This design was run with modified .lib files in place of the original ASAP7 PDK's. Gate delays, capacitances and power were changed (see the excerpt below), so these are not the results of the original ASAP7. The PDK's .lef, .gds and wire RC files are unchanged.

File: src/rtl/example_top_pkg.sv
// Shared types and constants for the RGB colour-cycler demo: colour encoding,
// UART report/command characters and the one-entry TX request record.
package example_top_pkg;

  // One-hot so the state register drives {red, green, blue} directly.
  typedef enum logic [2:0] {
    RED   = 3'b100,
    GREEN = 3'b010,
    BLUE  = 3'b001
  } colour_e;

  localparam logic [7:0] CHR_R = 8'h52;
  localparam logic [7:0] CHR_G = 8'h47;
  localparam logic [7:0] CHR_B = 8'h42;

  localparam logic [7:0] CMD_R = 8'h72;
  localparam logic [7:0] CMD_G = 8'h67;
  localparam logic [7:0] CMD_B = 8'h62;

  typedef struct packed {
    logic       vld;
    logic [7:0] data;
  } tx_req_t;

  function automatic logic [7:0] colour_char(colour_e c);
    case (c)
      RED:     return CHR_R;
      GREEN:   return CHR_G;
      default: return CHR_B;
    endcase
  endfunction

  function automatic colour_e colour_next(colour_e c);
    case (c)
      RED:     return GREEN;
      GREEN:   return BLUE;
      default: return RED;
    endcase
  endfunction

endpackage

File: src/rtl/uart_8n1.sv
// 8N1 UART: transmitter with a valid/ready load port and a receiver that
// reports each correctly framed byte as a one-cycle rx_valid pulse.
module uart_8n1 #(
  parameter int BAUD_DIV = 16
) (
  input  logic       gclk,
  input  logic       grst_n,
  input  logic [7:0] tx_data,
  input  logic       tx_valid,
  output logic       tx_ready,
  output logic [7:0] rx_data,
  output logic       rx_valid,
  output logic       txd,
  input  logic       rxd
);
  localparam int BW = $clog2(BAUD_DIV);
  localparam logic [BW-1:0] FULL = BW'(BAUD_DIV - 1);
  localparam logic [BW-1:0] HALF = BW'(BAUD_DIV / 2 - 1);

  localparam logic [1:0] RX_IDLE  = 2'd0;
  localparam logic [1:0] RX_START = 2'd1;
  localparam logic [1:0] RX_DATA  = 2'd2;
  localparam logic [1:0] RX_STOP  = 2'd3;

  // ---------------- transmitter ----------------
  logic          tx_busy;
  logic [BW-1:0] tx_baud;
  logic [3:0]    tx_bit;
  logic [8:0]    tx_sr;

  assign tx_ready = !tx_busy;

  // txd is registered: the start bit appears on the edge that loads the byte.
  always_ff @(posedge gclk or negedge grst_n) begin
    if (!grst_n) begin
      tx_busy <= 1'b0;
      tx_baud <= '0;
      tx_bit  <= '0;
      tx_sr   <= '1;
      txd     <= 1'b1;
    end else if (!tx_busy) begin
      if (tx_valid) begin
        tx_busy <= 1'b1;
        tx_baud <= '0;
        tx_bit  <= '0;
        tx_sr   <= {1'b1, tx_data};
        txd     <= 1'b0;
      end
    end else if (tx_baud == FULL) begin
      tx_baud <= '0;
      if (tx_bit == 4'd9) begin
        tx_busy <= 1'b0;
      end else begin
        txd    <= tx_sr[0];
        tx_sr  <= {1'b1, tx_sr[8:1]};
        tx_bit <= tx_bit + 1'b1;
      end
    end else begin
      tx_baud <= tx_baud + 1'b1;
    end
  end

  // ---------------- receiver ----------------
  logic          rxd_meta, rxd_s, rxd_prev;
  logic [1:0]    rx_st;
  logic [BW-1:0] rx_baud;
  logic [2:0]    rx_bit;
  logic [7:0]    rx_sr;

  always_ff @(posedge gclk or negedge grst_n) begin
    if (!grst_n) begin
      rxd_meta <= 1'b1;
      rxd_s    <= 1'b1;
      rxd_prev <= 1'b1;
    end else begin
      rxd_meta <= rxd;
      rxd_s    <= rxd_meta;
      rxd_prev <= rxd_s;
    end
  end

  always_ff @(posedge gclk or negedge grst_n) begin
    if (!grst_n) begin
      rx_st    <= RX_IDLE;
      rx_baud  <= '0;
      rx_bit   <= '0;
      rx_sr    <= '0;
      rx_data  <= '0;
      rx_valid <= 1'b0;
    end else begin
      rx_valid <= 1'b0;
      case (rx_st)
        RX_IDLE: begin
          if (rxd_prev && !rxd_s) begin
            rx_st   <= RX_START;
            rx_baud <= '0;
          end
        end
        RX_START: begin
          // Half a bit in: a line back high was only a glitch.
          if (rx_baud == HALF) begin
            rx_baud <= '0;
            rx_bit  <= '0;
            rx_st   <= rxd_s ? RX_IDLE : RX_DATA;
          end else begin
            rx_baud <= rx_baud + 1'b1;
          end
        end
        RX_DATA: begin
          if (rx_baud == FULL) begin
            rx_baud <= '0;
            rx_sr   <= {rxd_s, rx_sr[7:1]};
            rx_bit  <= rx_bit + 1'b1;
            if (rx_bit == 3'd7) rx_st <= RX_STOP;
          end else begin
            rx_baud <= rx_baud + 1'b1;
          end
        end
        default: begin
          if (rx_baud == FULL) begin
            rx_baud <= '0;
            rx_st   <= RX_IDLE;
            if (rxd_s) begin
              rx_data  <= rx_sr;
              rx_valid <= 1'b1;
            end
          end else begin
            rx_baud <= rx_baud + 1'b1;
          end
        end
      endcase
    end
  end

endmodule

File: src/rtl/example_top.sv
// Board-level demo: steps an RGB LED RED->GREEN->BLUE every LED_PERIOD cycles,
// reports each change over UART TX and accepts r/g/b commands over UART RX.
module example_top
  import example_top_pkg::*;
#(
  parameter int LED_PERIOD = 1024,
  parameter int BAUD_DIV   = 16
) (
  input  logic osc_clk_in,
  input  logic osc_reset_,
  output logic led_red,
  output logic led_green,
  output logic led_blue,
  input  logic button,
  output logic uart_txd,
  input  logic uart_rxd
);
  localparam int CW = $clog2(LED_PERIOD);
  localparam logic [CW-1:0] CNT_MAX = CW'(LED_PERIOD - 1);

  logic          btn_meta, btn_sync;
  logic [CW-1:0] cnt, cnt_nxt;
  colour_e       state, state_nxt, cmd_colour;
  logic          chg, cmd_hit;
  tx_req_t       pend;
  logic          tx_ready, rx_valid;
  logic [7:0]    rx_data;

  assign {led_red, led_green, led_blue} = state;

  always_ff @(posedge osc_clk_in or negedge osc_reset_) begin
    if (!osc_reset_) begin
      btn_meta <= 1'b1;
      btn_sync <= 1'b1;
    end else begin
      btn_meta <= button;
      btn_sync <= btn_meta;
    end
  end

  always_comb begin
    cmd_hit    = 1'b0;
    cmd_colour = RED;
    case (rx_data)
      CMD_R:   begin cmd_hit = 1'b1; cmd_colour = RED;   end
      CMD_G:   begin cmd_hit = 1'b1; cmd_colour = GREEN; end
      CMD_B:   begin cmd_hit = 1'b1; cmd_colour = BLUE;  end
      default: ;
    endcase
  end

  // A received command overrides a same-cycle auto-step and restarts the period.
  always_comb begin
    state_nxt = state;
    cnt_nxt   = cnt;
    chg       = 1'b0;
    if (rx_valid && cmd_hit) begin
      state_nxt = cmd_colour;
      cnt_nxt   = '0;
      chg       = 1'b1;
    end else if (btn_sync) begin
      if (cnt == CNT_MAX) begin
        state_nxt = colour_next(state);
        cnt_nxt   = '0;
        chg       = 1'b1;
      end else begin
        cnt_nxt = cnt + 1'b1;
      end
    end
  end

  // A new report always wins over the clear from a same-cycle TX load.
  always_ff @(posedge osc_clk_in or negedge osc_reset_) begin
    if (!osc_reset_) begin
      state <= RED;
      cnt   <= '0;
      pend  <= '0;
    end else begin
      state <= state_nxt;
      cnt   <= cnt_nxt;
      if (chg) begin
        pend.vld  <= 1'b1;
        pend.data <= colour_char(state_nxt);
      end else if (pend.vld && tx_ready) begin
        pend.vld <= 1'b0;
      end
    end
  end

  uart_8n1 #(.BAUD_DIV(BAUD_DIV)) u_uart (
    .gclk     (osc_clk_in),
    .grst_n   (osc_reset_),
    .tx_data  (pend.data),
    .tx_valid (pend.vld),
    .tx_ready (tx_ready),
    .rx_data  (rx_data),
    .rx_valid (rx_valid),
    .txd      (uart_txd),
    .rxd      (uart_rxd)
  );

endmodule

File: config.mk
export PLATFORM = asap7
export DESIGN_NAME = example_top
export DESIGN_NICKNAME = d
export VERILOG_FILES = /design/src/rtl/example_top_pkg.sv /design/src/rtl/uart_8n1.sv /design/src/rtl/example_top.sv
export SDC_FILE = /design/constraint.sdc
export NUM_CORES = 1
export LEC_CHECK = 0
export BUFFER_PORTS_ARGS = -buffer_cell BUFx2_ASAP7_75t_R
export CORE_MARGIN = 1
export CORE_UTILIZATION = 35
export CORNER = WC
export DETAILED_ROUTE_END_ITERATION = 8
export PLACE_DENSITY = 0.62
export SLEW_MARGIN = 0
export SYNTH_ARGS = -nofsm -noshare
export SYNTH_HDL_FRONTEND = slang
export SYNTH_SLANG_ARGS = --single-unit
export WC_NLDM_LIB_FILES = /design/modified/asap7sc7p5t_AO_RVT_SS_nldm_211120.lib /design/modified/asap7sc7p5t_INVBUF_RVT_SS_nldm_220122.lib /design/modified/asap7sc7p5t_OA_RVT_SS_nldm_211120.lib /design/modified/asap7sc7p5t_SIMPLE_RVT_SS_nldm_211120.lib /design/modified/asap7sc7p5t_SEQ_RVT_SS_nldm_220123.lib
File: constraint.sdc
# times in ps, capacitances in fF
create_clock -name osc_clk_in -period 611 [get_ports osc_clk_in]
set_clock_uncertainty 15 [all_clocks]
set_input_delay 0 -clock osc_clk_in [delete_from_list [all_inputs] [get_ports osc_clk_in]]
set_output_delay 0 -clock osc_clk_in [all_outputs]
set_load 3 [all_outputs]
File: asap7_excerpts/config.mk
# Some lines of asap7/config.mk
# A value set with ?= is a default, which the design's own settings replace.
export DONT_USE_CELLS          = *x1p*_ASAP7* *xp*_ASAP7*
export DONT_USE_CELLS          += SDF* ICG*
export IO_PLACER_H             ?= M4
export IO_PLACER_V             ?= M5
export MIN_ROUTING_LAYER       ?= M2
export MIN_CLK_ROUTING_LAYER   ?= M4
export MAX_ROUTING_LAYER       ?= M7
File: asap7_excerpts/tech.lef
# Some lines of asap7/lef/asap7_tech_1x_201209.lef
LAYER M1
  TYPE ROUTING ;
  DIRECTION VERTICAL ;
  PITCH 0.036 ;
  WIDTH 0.018 ;
END M1
LAYER M2
  TYPE ROUTING ;
  DIRECTION HORIZONTAL ;
  WIDTH 0.018 ;
  PITCH 0.045 0.036 ;
END M2
LAYER M3
  TYPE ROUTING ;
  DIRECTION VERTICAL ;
  PITCH 0.036 ;
  WIDTH 0.018 ;
END M3
LAYER M4
  TYPE ROUTING ;
  DIRECTION HORIZONTAL ;
  PITCH 0.048 ;
  WIDTH 0.024 ;
END M4
LAYER M5
  TYPE ROUTING ;
  DIRECTION VERTICAL ;
  PITCH 0.048 ;
  WIDTH 0.024 ;
END M5
LAYER M6
  TYPE ROUTING ;
  DIRECTION HORIZONTAL ;
  PITCH 0.064 ;
  WIDTH 0.032 ;
END M6
LAYER M7
  TYPE ROUTING ;
  DIRECTION VERTICAL ;
  PITCH 0.064 ;
  WIDTH 0.032 ;
  TYPE ROUTING ;
  DIRECTION VERTICAL ;
END M7
# Some lines of asap7/lef/asap7sc7p5t_28_R_1x_220121a.lef
SITE asap7sc7p5t
  CLASS CORE ;
  SIZE 0.054 BY 0.270 ;
END asap7sc7p5t
File: asap7_excerpts/setRC.tcl
# Some lines of asap7/setRC.tcl
# Resistance in kohm and capacitance in fF, per um of wire. Final timing uses extracted values instead.
set_layer_rc -layer M2 -resistance 4.62311E-02 -capacitance 1.84542E-01
set_layer_rc -layer M3 -resistance 3.63251E-02 -capacitance 1.53955E-01
set_layer_rc -layer M4 -resistance 2.03083E-02 -capacitance 1.89434E-01
set_layer_rc -layer M5 -resistance 1.93005E-02 -capacitance 1.71593E-01
set_layer_rc -layer M6 -resistance 1.18619E-02 -capacitance 1.76146E-01
set_layer_rc -layer M7 -resistance 1.25311E-02 -capacitance 1.47030E-01
set_wire_rc -signal -resistance 3.23151E-02 -capacitance 1.73323E-01
set_wire_rc -clock -resistance 5.13971E-02 -capacitance 1.44549E-01
File: asap7_excerpts/modified/cells.lib
/* Modified .lib (not the original ASAP7 values) */
/* An excerpt, not the whole library; the values are the modified ones that the flow read. Cells:
   for some kinds of gate, the type with the most instances after synthesis of run 1. Some cells of
   the worst setup path after layout of run 1 are included. Some of that path's arcs have their
   delay table, with only the index points near the path's slews and loads. Where several tables fit
   an arc's edges, the slowest sets its delay; tables that set no delay on this path are left out.
   The other tables are samples, cut to their first index points. All files have the units and
   conditions of the first. Other cells, attributes and tables are omitted. */
/* /design/modified/asap7sc7p5t_AO_RVT_SS_nldm_211120.lib (modified) */
library (asap7sc7p5t_AO_RVT_SS_nldm_211120) {
  delay_model : table_lookup;
  capacitive_load_unit (1,ff);
  leakage_power_unit : "1pW";
  time_unit : "1ps";
  voltage_unit : "1V";
  nom_voltage : 0.63;
  lu_table_template (delay_template_7x7_x1) {
    variable_1 : input_net_transition;
    variable_2 : total_output_net_capacitance;
  }
  power_lut_template (power_template_7x7_x1) {
    variable_1 : input_transition_time;
    variable_2 : total_output_net_capacitance;
  }
  cell (AO21x1_ASAP7_75t_R) {
    area : 0.08748;
    leakage_power () {
      value : 1451.97;
    }
    pin (Y) {
      direction : output;
      function : "(A1 * A2) + (B)";
      timing () {
        related_pin : "B";
        timing_sense : positive_unate;
        timing_type : combinational;
        when : "(!A1 * A2)";
        cell_rise (delay_template_7x7_x1) {
          index_1 ("20, 40");
          index_2 ("0.72, 1.44, 2.88");
          values ( \
            "29.5042, 35.3136, 46.4791", \
            "36.1986, 42.0905, 53.2687" \
          );
        }
      }
      internal_power () {
        related_pin : "B";
        when : "(!A1 * !A2)";
        rise_power (power_template_7x7_x1) {
          index_1 ("5, 10");
          index_2 ("0.72, 1.44, 2.88");
          values ( \
            "0.0503661, 0.0520184, 0.0532811", \
            "0.0489072, 0.0506234, 0.0520054" \
          );
        }
      }
    }
    pin (A1) {
      direction : input;
      capacitance : 0.524796;
    }
    pin (A2) {
      direction : input;
      capacitance : 0.538817;
    }
    pin (B) {
      direction : input;
      capacitance : 0.539724;
    }
  }
  cell (AOI21x1_ASAP7_75t_R) {
    area : 0.11664;
    pin (Y) {
      direction : output;
      function : "(!A1 * !B) + (!A2 * !B)";
      timing () {
        related_pin : "B";
        timing_sense : negative_unate;
        timing_type : combinational;
        when : "(A1 * !A2)";
        cell_fall (delay_template_7x7_x1) {
          index_1 ("40, 80, 160");
          index_2 ("2.88, 5.76");
          values ( \
            "35.5929, 48.5578", \
            "48.9292, 65.6488", \
            "67.2135, 90.7065" \
          );
        }
      }
    }
    pin (A1) {
      direction : input;
      capacitance : 1.05004;
    }
    pin (A2) {
      direction : input;
      capacitance : 0.903059;
    }
    pin (B) {
      direction : input;
      capacitance : 1.08768;
    }
  }
}
/* /design/modified/asap7sc7p5t_INVBUF_RVT_SS_nldm_220122.lib (modified) */
library (asap7sc7p5t_INVBUF_RVT_SS_nldm_211120) {
  lu_table_template (delay_template_7x7_x1) {
    variable_1 : input_net_transition;
    variable_2 : total_output_net_capacitance;
  }
  cell (BUFx2_ASAP7_75t_R) {
    area : 0.0729;
    leakage_power () {
      value : 1565.3;
    }
    pin (Y) {
      direction : output;
      function : "A";
      timing () {
        related_pin : "A";
        timing_sense : positive_unate;
        timing_type : combinational;
        cell_fall (delay_template_7x7_x1) {
          index_1 ("80, 160");
          index_2 ("1.44, 2.88, 5.76, 11.52");
          values ( \
            "68.4554, 75.1083, 86.0583, 105.597", \
            "87.8969, 95.263, 106.787, 126.828" \
          );
        }
      }
    }
    pin (A) {
      direction : input;
      capacitance : 0.55715;
    }
  }
  cell (INVx1_ASAP7_75t_R) {
    area : 0.04374;
    leakage_power () {
      value : 636.442;
    }
    pin (Y) {
      direction : output;
      function : "!A";
    }
    pin (A) {
      direction : input;
      capacitance : 0.596129;
    }
  }
  cell (INVx2_ASAP7_75t_R) {
    area : 0.05832;
    pin (Y) {
      direction : output;
      function : "!A";
      timing () {
        related_pin : "A";
        timing_sense : negative_unate;
        timing_type : combinational;
        cell_rise (delay_template_7x7_x1) {
          index_1 ("80, 160");
          index_2 ("2.88, 5.76, 11.52");
          values ( \
            "33.8053, 47.6301, 67.838", \
            "44.7354, 63.976, 92.4484" \
          );
        }
      }
    }
    pin (A) {
      direction : input;
      capacitance : 1.14264;
    }
  }
}
/* /design/modified/asap7sc7p5t_OA_RVT_SS_nldm_211120.lib (modified) */
library (asap7sc7p5t_OA_RVT_SS_nldm_211120) {
  lu_table_template (delay_template_7x7_x1) {
    variable_1 : input_net_transition;
    variable_2 : total_output_net_capacitance;
  }
  cell (OA21x2_ASAP7_75t_R) {
    area : 0.10206;
    leakage_power () {
      value : 1272.8;
    }
    pin (Y) {
      direction : output;
      function : "(A1 * B) + (A2 * B)";
    }
    pin (A1) {
      direction : input;
      capacitance : 0.636126;
    }
    pin (A2) {
      direction : input;
      capacitance : 0.673226;
    }
    pin (B) {
      direction : input;
      capacitance : 0.659194;
    }
  }
  cell (OAI21x1_ASAP7_75t_R) {
    area : 0.11664;
    pin (Y) {
      direction : output;
      function : "(!A1 * !A2) + (!B)";
      timing () {
        related_pin : "A2";
        timing_sense : negative_unate;
        timing_type : combinational;
        cell_rise (delay_template_7x7_x1) {
          index_1 ("20, 40, 80, 160");
          index_2 ("0.72, 1.44");
          values ( \
            "23.4521, 29.212", \
            "28.5398, 35.0537", \
            "35.3695, 43.5853", \
            "44.6357, 54.8632" \
          );
        }
      }
    }
    pin (A1) {
      direction : input;
      capacitance : 1.27502;
    }
    pin (A2) {
      direction : input;
      capacitance : 1.08422;
    }
    pin (B) {
      direction : input;
      capacitance : 1.44777;
    }
  }
}
/* /design/modified/asap7sc7p5t_SIMPLE_RVT_SS_nldm_211120.lib (modified) */
library (asap7sc7p5t_SIMPLE_RVT_SS_nldm_211120) {
  lu_table_template (delay_template_7x7_x1) {
    variable_1 : input_net_transition;
    variable_2 : total_output_net_capacitance;
  }
  power_lut_template (power_template_7x7_x1) {
    variable_1 : input_transition_time;
    variable_2 : total_output_net_capacitance;
  }
  cell (AND2x2_ASAP7_75t_R) {
    area : 0.08748;
    leakage_power () {
      value : 1580.92;
    }
    pin (Y) {
      direction : output;
      function : "(A * B)";
    }
    pin (A) {
      direction : input;
      capacitance : 0.635444;
    }
    pin (B) {
      direction : input;
      capacitance : 0.696351;
    }
  }
  cell (AND5x1_ASAP7_75t_R) {
    area : 0.11664;
    pin (Y) {
      direction : output;
      function : "(A * B * C * D * E)";
      timing () {
        related_pin : "E";
        timing_sense : positive_unate;
        timing_type : combinational;
        cell_rise (delay_template_7x7_x1) {
          index_1 ("20, 40, 80");
          index_2 ("5.76, 11.52");
          values ( \
            "118.576, 165.806", \
            "122.642, 169.885", \
            "129.469, 176.726" \
          );
        }
      }
    }
    pin (A) {
      direction : input;
      capacitance : 0.683054;
    }
    pin (B) {
      direction : input;
      capacitance : 0.614982;
    }
    pin (C) {
      direction : input;
      capacitance : 0.613102;
    }
    pin (D) {
      direction : input;
      capacitance : 0.612693;
    }
    pin (E) {
      direction : input;
      capacitance : 0.666681;
    }
  }
  cell (NAND2x1_ASAP7_75t_R) {
    area : 0.08748;
    leakage_power () {
      value : 826.119;
    }
    pin (Y) {
      direction : output;
      function : "(!A) + (!B)";
      timing () {
        related_pin : "A";
        timing_sense : negative_unate;
        timing_type : combinational;
        cell_rise (delay_template_7x7_x1) {
          index_1 ("5, 10");
          index_2 ("0.72, 1.44, 2.88");
          values ( \
            "19.4741, 25.6491, 37.7388", \
            "21.6132, 27.8412, 39.9811" \
          );
        }
      }
      internal_power () {
        related_pin : "B";
        rise_power (power_template_7x7_x1) {
          index_1 ("5, 10");
          index_2 ("0.72, 1.44");
          values ( \
            "0.106835, 0.110177", \
            "0.102448, 0.106632" \
          );
        }
      }
    }
    pin (A) {
      direction : input;
      capacitance : 1.22087;
    }
    pin (B) {
      direction : input;
      capacitance : 1.22027;
    }
  }
  cell (NOR2x1_ASAP7_75t_R) {
    area : 0.08748;
    leakage_power () {
      value : 676.265;
    }
    pin (Y) {
      direction : output;
      function : "(!A * !B)";
      timing () {
        related_pin : "A";
        timing_sense : negative_unate;
        timing_type : combinational;
        cell_rise (delay_template_7x7_x1) {
          index_1 ("5, 10");
          index_2 ("0.72, 1.44, 2.88");
          values ( \
            "17.152, 22.8716, 34.186", \
            "19.1595, 24.9215, 36.2824" \
          );
        }
      }
    }
    pin (A) {
      direction : input;
      capacitance : 1.31629;
    }
    pin (B) {
      direction : input;
      capacitance : 1.33792;
    }
  }
  cell (OR3x1_ASAP7_75t_R) {
    area : 0.08748;
    leakage_power () {
      value : 564.818;
    }
    pin (Y) {
      direction : output;
      function : "(A) + (B) + (C)";
      timing () {
        related_pin : "A";
        timing_sense : positive_unate;
        timing_type : combinational;
        cell_rise (delay_template_7x7_x1) {
          index_1 ("5, 10");
          index_2 ("0.72, 1.44, 2.88");
          values ( \
            "17.5182, 21.9562, 30.4603", \
            "19.1064, 23.5662, 32.1104" \
          );
        }
      }
    }
    pin (A) {
      direction : input;
      capacitance : 0.61508;
    }
    pin (B) {
      direction : input;
      capacitance : 0.572211;
    }
    pin (C) {
      direction : input;
      capacitance : 0.572795;
    }
  }
  cell (TIEHIx1_ASAP7_75t_R) {
    area : 0.04374;
    leakage_power () {
      value : 0.496549;
    }
    pin (H) {
      direction : output;
      function : "1";
    }
  }
  cell (XOR2x2_ASAP7_75t_R) {
    area : 0.16038;
    leakage_power () {
      value : 1415.36;
    }
    pin (Y) {
      direction : output;
      function : "(A * !B) + (!A * B)";
      timing () {
        related_pin : "A";
        timing_sense : positive_unate;
        timing_type : combinational;
        when : "!B";
        cell_rise (delay_template_7x7_x1) {
          index_1 ("5, 10");
          index_2 ("1.44, 2.88, 5.76");
          values ( \
            "38.552, 45.6777, 57.9553", \
            "40.2519, 47.3624, 59.6313" \
          );
        }
      }
    }
    pin (A) {
      direction : input;
      capacitance : 0.965871;
    }
    pin (B) {
      direction : input;
      capacitance : 1.02732;
    }
  }
}
/* /design/modified/asap7sc7p5t_SEQ_RVT_SS_nldm_220123.lib (modified) */
library (asap7sc7p5t_SEQ_RVT_SS_nldm_220123) {
  lu_table_template (delay_template_7x7) {
    variable_1 : input_net_transition;
    variable_2 : total_output_net_capacitance;
  }
  power_lut_template (passive_power_template_7x1) {
    variable_1 : input_transition_time;
  }
  cell (DFFASRHQNx1_ASAP7_75t_R) {
    area : 0.37908;
    leakage_power () {
      value : 3764.13;
    }
    pin (QN) {
      direction : output;
      function : "IQN";
      timing () {
        related_pin : "CLK";
        timing_sense : non_unate;
        timing_type : rising_edge;
        cell_fall (delay_template_7x7) {
          index_1 ("40, 80, 160");
          index_2 ("2.88, 5.76, 11.52");
          values ( \
            "114.02, 134.14, 166.203", \
            "124.852, 144.993, 177.061", \
            "140.199, 160.343, 192.43" \
          );
        }
      }
    }
    pin (CLK) {
      direction : input;
      capacitance : 0.512099;
      internal_power () {
        when : "(!D * !RESETN * !SETN * !QN)";
        rise_power (passive_power_template_7x1) {
          index_1 ("5, 10, 20");
          values ( \
            "0.17406, 0.172771, 0.170729" \
          );
        }
      }
    }
    pin (D) {
      direction : input;
      capacitance : 0.622817;
    }
    pin (RESETN) {
      direction : input;
      capacitance : 0.830749;
    }
    pin (SETN) {
      direction : input;
      capacitance : 1.21116;
    }
    ff (IQN,IQNN) {
      clear : "!SETN";
      clocked_on : "CLK";
      next_state : "!D";
      preset : "!RESETN";
    }
  }
}
Results with the modified .lib:
# Word-level counts from Yosys, hierarchy flattened
# Index checks and enable logic that the tools add are counted.
# W data, S select, Z words.
[op_classes]
add_sub_neg = 5
n_eq_ne = 21
muxes = 50
bitwise = 1
reduce_logical = 18
[op_table]
columns = ["cell", "n"]
rows = [
  ["$mux W4", 9],
  ["$mux W9", 4],
  ["$mux W10", 3],
  ["$eq A8 B7 Y1 const B", 3],
  ["$pmux W3 S2", 3],
  ["$mux W1", 17],
  ["$mux W3", 5],
  ["$add A4 B1 Y4 const B", 3],
  ["$eq A4 B4 Y1 const B", 3],
  ["$mux W2", 6],
  ["$add A10 B1 Y10 const B", 1],
  ["$eq A10 B10 Y1 const B", 1],
  ["$pmux W5 S2", 1],
  ["$eq A3 B3 Y1 const B", 3],
  ["$reduce_and A3 Y1", 3],
  ["$ne A2 B1 Y1 const B", 4],
  ["$pmux W4 S2", 1],
  ["$reduce_bool A2 Y1", 4],
  ["$eq A3 B2 Y1 const B", 2],
  ["$pmux W2 S3", 1],
  ["$reduce_or A3 Y1", 2],
  ["$reduce_and A5 Y1", 1],
  ["$eq A4 B3 Y1 const B", 1],
  ["$ne A2 B2 Y1 const B", 2],
  ["9 further kinds", 12],
]
[totals]
reg_bits = 72
input_bits = 4
out_inout_bits = 4
elab_cells = 115

# Logic depth before layout (Yosys ltp)
# Gate-level depths: netlist of run 1.
[depth]
ltp_word = 7
mapped_depth = 8
ltp_nobuf = 6

# Cells and area by module
# Synthesis of run 1 repeated with hierarchy kept, for this count alone.
[unflattened]
cells_unflattened = 337
hier_area_um2 = 49.587
[by_module_without_submodules]
columns = ["mod", "instances", "cells_each", "area_per_inst_um2", "seq_area_each_um2"]
rows = [
  ["uart_8n1", 1, 240, 35.677, 17.817],
  ["example_top", 1, 97, 13.909, 7.203],
]

# Worst setup path after synthesis of run 1
# No wires, ideal clock.
[synth_path]
path_kind = "register to register"
startpoint = "reg btn_sync"
endpoint = "reg pend[4] (netlist name)"
setup_time_ps = 11.7
arrival_time_ps = 531.8
required_ps = 584.3
path_slack_ps = 52.5
path_stages_with_launch = 9
path_buffers = 2
period_less_slack_ps = 558.5
path_cell_list = "DFFASRHQNx1 OR5x1 OR4x1 BUFx6f OR4x1 NAND2x1 AOI21x1 AO32x1 BUFx3"
[synth_via]
elab_chain_cells = 4
elab_cells_between_ends = 7
cone_classes = "eq/ne: 2; mux: 5"
[synth_lines]
columns = ["element", "line", "text"]
rows = [
  ["from (decl)", "example_top.sv:21", "logic btn_meta, btn_sync;"],
  ["from (signal assigned)", "example_top.sv:37", "btn_sync <= btn_meta;"],
  ["$mux W3", "example_top.sv:61", "end else if (btn_sync) begin"],
  ["$mux W3", "example_top.sv:57", "if (rx_valid && cmd_hit) begin"],
  ["$eq A3 B2 Y1 or $eq A3 B3 Y1 (tied branches)", "example_top_pkg.sv:26", "case (c)"],
  ["$pmux W5 S2", "example_top_pkg.sv:26", ""],
  ["to (decl)", "example_top.sv:25", "tx_req_t pend;"],
]
# Several ways; a longest one is shown, not always the timed one.
# A chain may end at the register's enable or synchronous reset.

# Worst setup path in the final report of run 1
[layout_path]
startpoint = "reg u_uart.tx_busy"
endpoint = "reg u_uart.tx_sr[6]"
[layout_via]
elab_chain_cells = 2
elab_cells_between_ends = 5
cone_classes = "eq/ne: 2; mux: 1; reduce/logical: 2"
[layout_lines]
columns = ["element", "line", "text"]
rows = [
  ["from (decl)", "uart_8n1.sv:26", "logic tx_busy;"],
  ["from (signal assigned)", "uart_8n1.sv:36", "tx_busy <= 1'b0;"],
  ["from (signal assigned)", "uart_8n1.sv:43", "tx_busy <= 1'b1;"],
  ["from (signal assigned)", "uart_8n1.sv:52", "tx_busy <= 1'b0;"],
  ["$ne A2 B2 Y1 (no line) or $reduce_bool A2 Y1 (tied branches)", "n/a", ""],
  ["$reduce_and A3 Y1 (no line)", "n/a", ""],
  ["to (signal assigned)", "uart_8n1.sv:46", "tx_sr <= {1'b1, tx_data};"],
  ["to (signal assigned)", "uart_8n1.sv:55", "tx_sr <= {1'b1, tx_sr[8:1]};"],
  ["to (decl)", "uart_8n1.sv:29", "logic [8:0] tx_sr;"],
]
# Several ways; a longest one is shown, not always the timed one.

# Use of the excerpt's cells after synthesis of run 1
[synth_cell_usage]
columns = ["lib_cell", "n", "area_um2"]
rows = [
  ["DFFASRHQNx1", 66, 25.019],
  ["INVx1", 33, 1.443],
  ["NAND2x1", 29, 2.537],
  ["AO21x1", 25, 2.187],
  ["OR3x1", 19, 1.662],
  ["AOI21x1", 18, 2.100],
  ["AND2x2", 15, 1.312],
  ["OA21x2", 13, 1.327],
  ["OAI21x1", 11, 1.283],
  ["BUFx2", 11, 0.802],
  ["NOR2x1", 6, 0.525],
  ["XOR2x2", 2, 0.321],
  ["AND5x1", 1, 0.117],
  ["INVx2", 1, 0.058],
  ["TIEHIx1", 1, 0.044],
  ["types not in the excerpt (15)", 55, 5.803],
  ["total", 306, 46.539],
]

# Cell delays on the worst setup path of the routed design of run 1
# With extracted wires. A load is pins plus wire; the timer also models wire resistance, so a delay can differ from the table's value at that load.
[layout_launch]
path_kind = "register to register"
launch_clock_arrival_ps = 128.5
[layout_path_arcs]
columns = ["lib_cell", "arc", "edges", "input_wire_delay_ps", "input_transition_ps", "load_cap_fF", "cell_delay_ps", "out_arrival_ps"]
rows = [
  ["DFFASRHQNx1", "CLK -> QN", "rise -> fall", 0.0, 45.4, 5.72, 135.0, 263.6],
  ["INVx2", "A -> Y", "fall -> rise", 0.4, 86.6, 6.68, 52.2, 316.2],
  ["AND5x1", "E -> Y", "rise -> rise", 0.2, 65.8, 3.07, 104.9, 421.3],
  ["AOI21x1", "B -> Y", "rise -> fall", 0.1, 72.7, 5.64, 61.5, 482.9],
  ["BUFx2", "A -> Y", "fall -> fall", 1.0, 105.8, 4.75, 88.5, 572.4],
  ["OAI21x1", "A2 -> Y", "fall -> rise", 0.6, 47.2, 0.68, 29.4, 602.4],
  ["AO21x1", "B -> Y", "rise -> rise", 0.1, 38.3, 1.02, 38.0, 640.5],
]
[layout_capture]
arrival_time_ps = 640.6
required_ps = 697.5
path_slack_ps = 56.9

Results with the modified .lib:
==> results of run 1 <==
[area by class of cell]
cell class	instances	share of cell area
clock inverter	3	0.00431
sequential	66	0.462
tie	66	0.0533
inverter	34	0.0277
tap	84	0.0452
clock buffer	12	0.0218
timing repair buffer	29	0.0417
multi-input combinational	189	0.344
[cell usage in the layout, fill, tap and decap left out]
cell          n
OR5x1         3
AND3x1       13
AND2x2       15
OAI21x1      11
XNOR2x2       1
BUFx5         1
INVx1        33
AO21x1       25
AND5x1        1
DFFASRHQNx1  66
OA21x2       13
NAND2x1      29
AOI21x1      18
TIEHIx1      66
NOR2x1        6
OR3x1        19
INVx4         1
OA211x2       4
INVx3         2
OR4x1        11
AOI22x1       1
OR2x2         9
AND4x1        2
BUFx8         1
AO221x1       2
AO211x2       1
BUFx4         9
OAI22x1       1
BUFx4f        1
AO32x1        2
XOR2x2        2
INVx2         1
BUFx2        29
[metal layers]
| layer | track usage | routed length [microns] | share of wire |
|---|---|---|---|
| M5 | 0.0189 | 17 | 0.024 |
| M7 | 0 | 0 | 0 |
| M6 | 0 | 0 | 0 |
| M2 | 0.118 | 283 | 0.40 |
| M3 | 0.0986 | 358 | 0.51 |
| M4 | 0.0183 | 44 | 0.063 |
[power by group through the flow]
| stage | Combinational (W) | Sequential [W] | Clock, W |
|---|---|---|---|
| after floorplan | 0.0000410 | 0.0000775 | 0 |
| after global placement | 0.0000397 | 0.0000837 | 0 |
| after detailed placement | 0.0000404 | 0.0000840 | 0 |
| after CTS | 0.0000414 | 0.0000822 | 0.0000542 |
| after global routing | 0.0000441 | 0.0000833 | 0.0000576 |
| final | 0.0000416 | 0.0000821 | 0.0000525 |
[path summary, 6_finish.rpt]
kind | cells past startpoint | slack, ps | to | from
max in group asynchronous | 5 | 456 | u_uart.rxd_meta | osc_reset_
min in group osc_clk_in | 6 | 45 | u_uart.rxd_meta | uart_rxd
setup reg to reg | 6 | 57 | u_uart.tx_sr[6] | u_uart.tx_busy
setup / recovery | 6 | 57 | u_uart.tx_sr[6] | u_uart.tx_busy
hold / removal | 5 | 11 | u_uart.rx_data[5] | osc_reset_
hold reg to reg | 1 | 47 | u_uart.rxd_s | u_uart.rxd_meta
[cell families (layout without fill, tap and decap cells)]
family / after synthesis / in the layout / synth area share
xor+xnor: 3 / 3 / 0.0103
other cells: 1 / 66 / 0.000940
flops: 66 / 66 / 0.538
compound gates: 78 / 78 / 0.181
simple gates: 108 / 108 / 0.210
buf+inv: 50 / 78 / 0.0608
[registers in the layout, summed over array words and instances (netlist names)]
register / count
pend: 4
u_uart.rx_bit: 3
state: 3
u_uart.rxd_meta: 1
u_uart.rxd_s: 1
u_uart.rx_sr: 8
btn_meta: 1
u_uart.rx_data: 8
u_uart.txd: 1
u_uart.rx_baud: 4
u_uart.tx_baud: 4
cnt: 10
u_uart.tx_busy: 1
btn_sync: 1
u_uart.rx_valid: 1
u_uart.rxd_prev: 1
u_uart.tx_bit: 4
u_uart.tx_sr: 8
u_uart.rx_st: 2
[metrics by stage]
step                area (sq um)  utilization  hold slack, ps  cells
global route                54.2        0.415            7.47    483
floorplan                   49.4            -           -57.0    371
detailed placement          51.6        0.396            1.63    454
global placement            51.6        0.396            1.21    454
finish                      54.2        0.415            11.1    483
CTS                         54.0        0.414            2.59    481
[repair_timing]
action / in CTS / in global routing
hold buffers: 12 / 2
hold endpoints to repair: 46 / 2
setup buffers: 0 / 0
[critical path: stages, from the launching register on]
cell         delay (ps)
DFFASRHQNx1         135
INVx2                52
AND5x1              105
AOI21x1              61
BUFx2                89
OAI21x1              29
AO21x1               38
==> impl_metrics.env, run 1 <==
export IMPL_status="finished clean"
export IMPL_grt_pass1_wl_microns=1210
export IMPL_initial_core_util=0.357
export IMPL_crit_path_max_fanout=8
export IMPL_p_switching_w=0.0000771
export IMPL_syn_to_final_growth_pct=16.4
export IMPL_leakagePower_nw=429
export IMPL_rsz0062_at_grt="false"
export IMPL_synthArstFlopShare=1.00
export IMPL_fin_crit_ps=554
export IMPL_end_kind="flop"
export IMPL_synth_top_cell_area_share=0.538
export IMPL_intPower_w=0.0000987
export IMPL_maxCapViolations=0
export IMPL_antenna_cells=0
export IMPL_seq_area_frac_synth=0.538
export IMPL_first_global_vias=2682
export IMPL_sw_frac_of_total=0.438
export IMPL_root_buffer="BUFx4"
export IMPL_ff_latch_area_sq_um=25.0
export IMPL_combPwrFrac=0.236
export IMPL_cts_path_max_buffers=2
export IMPL_slew_headroom=0.378
export IMPL_clkTransAtPathRegs_ps=45
export IMPL_path_class="reg2reg"
export IMPL_io_buffer_count=7
export IMPL_dp_slack_ps=67.3
export IMPL_wl_per_cell_microns=1.46
export IMPL_netlist_instances=306
export IMPL_ys_warn_count=1
export IMPL_cp_start_kind="flop"
export IMPL_track_usage=0.0516
export IMPL_ir_worst_vdd_mv=0.728
export IMPL_finalCritPeriodShare=0.907
export IMPL_synth_area_leader_cell="DFFASRHQNx1"
export IMPL_synth_most_common_cell="DFFASRHQNx1"
export IMPL_netlist_top_cells_count="DFFASRHQNx1, INVx1, NAND2x1"
export IMPL_synth_cell_area_sq_um=46.5
export IMPL_timing_fmax_ghz=1.80
export IMPL_cts_tree="built"
export IMPL_cp_required_ps=698
export IMPL_clkPwrFrac=0.298
export IMPL_ys_flop_type="DFFASRHQNx1"
export IMPL_clock_sinks=66
export IMPL_fillers=642
export IMPL_multi_input_area_sq_um=18.6
export IMPL_wirelength_microns=703
export IMPL_rows=42
export IMPL_htree_levels=3
export IMPL_finalHoldViolations=0
export IMPL_die_h_microns=13.5
export IMPL_avgSynthCellArea_sq_um=0.152
export IMPL_fin_ws_ps=56.9
export IMPL_clk_latency_ps=129
export IMPL_arrival_ps=641
export IMPL_grt_max_degree=45
export IMPL_total_power_w=0.000176
export IMPL_nets=399
export IMPL_dr_pass1_iters=3
export IMPL_cts_made_buffers=9
export IMPL_die_width_microns=13.5
export IMPL_ant_nets=0
export IMPL_synth_cell_type_count=30
export IMPL_drtIter0Drc=72
export IMPL_drc_errors=0
export IMPL_core_area_sq_um=130
export IMPL_drv_slew=0
export IMPL_grt_ovfl_total=0
export IMPL_place_congestion=0.512
export IMPL_ys_seq_elements=66
export IMPL_hold_path_class="in2async"
export IMPL_p_per_area_nw_per_um2=3250
export IMPL_drive_gt1_frac=0.226
export IMPL_power_frac_seq=0.466
export IMPL_vias=2897
export IMPL_synthTopCellsByArea="DFFASRHQNx1, NAND2x1, AO21x1"
export IMPL_fp_dieArea_sq_um=183
export IMPL_pin_count=8
export IMPL_tightest_slew_ps=199
export IMPL_vias_per_cell=6.00
export IMPL_tns_ps=0
export IMPL_setup_viol=0
export IMPL_detailed_place_hpwl_microns=487
(Power assumes the default switching activity.)
==> inputs of run 2 (changes only) <==
ABC_AREA = 1   (was not set)
Results with the modified .lib:
==> run 2 against run 1 <==
Effect of this change: synthesized cell count increased by 4.9%; design area up 1.5%; sequential power down 1%; wire length shrank 2.8%; combinational power increased by 18%; global-route usage fell by 0.19 points; setup slack lost 7.2 ps; critical path type unchanged; critical endpoint is now u_uart.tx_bit[0].
==> impl_metrics.env, run 2 <==
export IMPL_fillers=669
export IMPL_ir_worst_vdd_mv=1.06
export IMPL_clkTransAtPathRegs_ps=46
export IMPL_tightest_slew_ps=213
export IMPL_wirelength_microns=683
export IMPL_htree_levels=3
export IMPL_drv_slew=0
export IMPL_clock_sinks=66
export IMPL_clk_latency_ps=128
export IMPL_multi_input_area_sq_um=19.0
export IMPL_first_global_vias=2749
export IMPL_ff_latch_area_sq_um=25.0
export IMPL_setup_viol=0
export IMPL_root_buffer="BUFx4"
export IMPL_cts_path_max_buffers=2
export IMPL_cts_tree="built"
export IMPL_wl_per_cell_microns=1.37
export IMPL_critical_path_max_stage_delay_ps=123
export IMPL_grt_max_degree=49
export IMPL_ant_nets=0
export IMPL_final_cell_mix="DFFASRHQNx1, TIEHIx1, INVx1"
export IMPL_synthTopCellsByArea="DFFASRHQNx1, AO21x1, NOR2x1"
export IMPL_die_h_microns=13.6
export IMPL_synthArstFlopShare=1.00
export IMPL_avgSynthCellArea_sq_um=0.148
export IMPL_rsz0062_at_grt="false"
export IMPL_seq_area_frac_synth=0.527
export IMPL_drive_gt1_frac=0.177
export IMPL_ys_seq_elements=66
export IMPL_finalHoldViolations=0
export IMPL_leakagePower_nw=410
export IMPL_track_usage=0.0498
export IMPL_drtIter0Drc=40
export IMPL_vias=2918
export IMPL_synth_top_cell_area_share=0.527
export IMPL_cpMaxStageDelayCell="DFFASRHQNx1"
export IMPL_stdcell_area_sq_um=55.0
export IMPL_timing_fmax_ghz=1.78
export IMPL_path_buf_inv=1
export IMPL_syn_to_final_growth_pct=16.0
export IMPL_crit_family="simple AND/OR/NAND/NOR gates"
export IMPL_die_width_microns=13.6
export IMPL_drc_errors=0
export IMPL_total_power_w=0.000184
export IMPL_fp_dieArea_sq_um=186
export IMPL_detailed_place_hpwl_microns=475
export IMPL_cts_made_buffers=9
export IMPL_netlist_instances=321
export IMPL_p_per_area_nw_per_um2=3350
export IMPL_slew_headroom=0.334
export IMPL_whs_ps=7.81
export IMPL_placedInstanceArea_sq_um=52.5
export IMPL_synth_area_leader_cell="DFFASRHQNx1"
export IMPL_nets=412
export IMPL_place_congestion=0.499
export IMPL_dr_pass1_iters=2
export IMPL_io_buffer_count=7
export IMPL_pin_count=8
export IMPL_antenna_cells=0
export IMPL_netlist_top_cells_count="DFFASRHQNx1, INVx1, AO21x1"
export IMPL_cp_required_ps=703
export IMPL_arrival_ps=653
export IMPL_finalCritPeriodShare=0.919
export IMPL_end_kind="flop"
export IMPL_core_area_sq_um=132
export IMPL_maxCapViolations=0
export IMPL_grt_pass1_wl_microns=1190
export IMPL_hold_path_class="in2reg"
export IMPL_synth_cell_type_count=31
export IMPL_ys_warn_count=1
export IMPL_status="finished clean"
export IMPL_crit_path_max_fanout=19
export IMPL_regMostFlops="cnt"
export IMPL_fin_crit_ps=561
export IMPL_largest_register_ffs=10
export IMPL_path_class="reg2reg"
export IMPL_tns_ps=0
export IMPL_synth_cell_area_sq_um=47.4
export IMPL_rows=42
export IMPL_vias_per_cell=5.87
export IMPL_synth_most_common_cell="DFFASRHQNx1"
export IMPL_grt_ovfl_total=0
export IMPL_cp_start_kind="flop"
export IMPL_crit_chain="INVx1 -> AND4x1 -> AO21x1 -> NOR2x2 -> NAND2x1 -> OA21x2"
export IMPL_ys_flop_type="DFFASRHQNx1"
export IMPL_initial_core_util=0.360
## run 2: final cells by class
class | instances | area share
clock buffer | 14 | 0.0257
clock inverter | 2 | 0.00265
inverter | 52 | 0.0416
sequential | 66 | 0.455
timing repair buffer | 22 | 0.0323
tie | 66 | 0.0525
multi-input combinational | 191 | 0.346
tap | 84 | 0.0445
## run 2: cell families (layout without fill, tap and decap cells)
logic type / count (synthesis) / count (layout) / share of synthesized area
buffers and inverters: 63 / 90 / 0.0707
AOI/OAI and AO/OA: 77 / 77 / 0.176
other: 1 / 66 / 0.000922
DFF: 66 / 66 / 0.527
and+or+nand+nor: 111 / 111 / 0.215
xor gates and xnor gates: 3 / 3 / 0.0101
## run 2: per-stage QoR
step,worst slack [ps],util,instances
finish,49.7,0.418,497
CTS,48.9,0.418,497
global route,23.6,0.418,497
detailed placement,49.9,0.399,469
global placement,59.6,0.399,469
floorplan,94.4,-,386
## run 2: per-layer routing
layer  part of all wire  wire [microns]  GRT usage  vias to the layer above
M2                 0.40             275      0.112                     1671
M6                    0               0          0                        0
M1                    -               -          -                     1149
M3                 0.51             347     0.0974                       87
M5                0.018              12     0.0149                        0
M7                    0               0          0                        -
M4                0.069              47     0.0195                       11
## run 2: tightest hold or removal path: stages
cell and delay [ps]:
BUFx2 31, BUFx2 37, BUFx2 37, BUFx2 37
BUFx2 37
## run 2: worst paths after layout
| check | from | endpoint | slack (ps) | cells past startpoint |
|---|---|---|---|---|
| setup / recovery | u_uart.tx_bit[0] | u_uart.tx_bit[0] | 50 | 6 |
| hold / removal | button | btn_meta | 8 | 5 |
| setup reg to reg | u_uart.tx_bit[0] | u_uart.tx_bit[0] | 50 | 6 |
| hold reg to reg | btn_meta | btn_sync | 44 | 1 |
| max in group asynchronous | osc_reset_ | u_uart.rxd_s | 452 | 5 |
| min in group asynchronous | osc_reset_ | u_uart.rx_valid | 17 | 5 |
## run 2: power by group
part	switching, W	internal [W]
registers	0.0000129	0.0000680
clock network	0.0000377	0.0000162
logic	0.0000313	0.0000176
## run 2: repair_timing
action	in CTS	in global routing
hold endpoints to repair	50	0
hold buffers	12	0
setup buffers	0	0
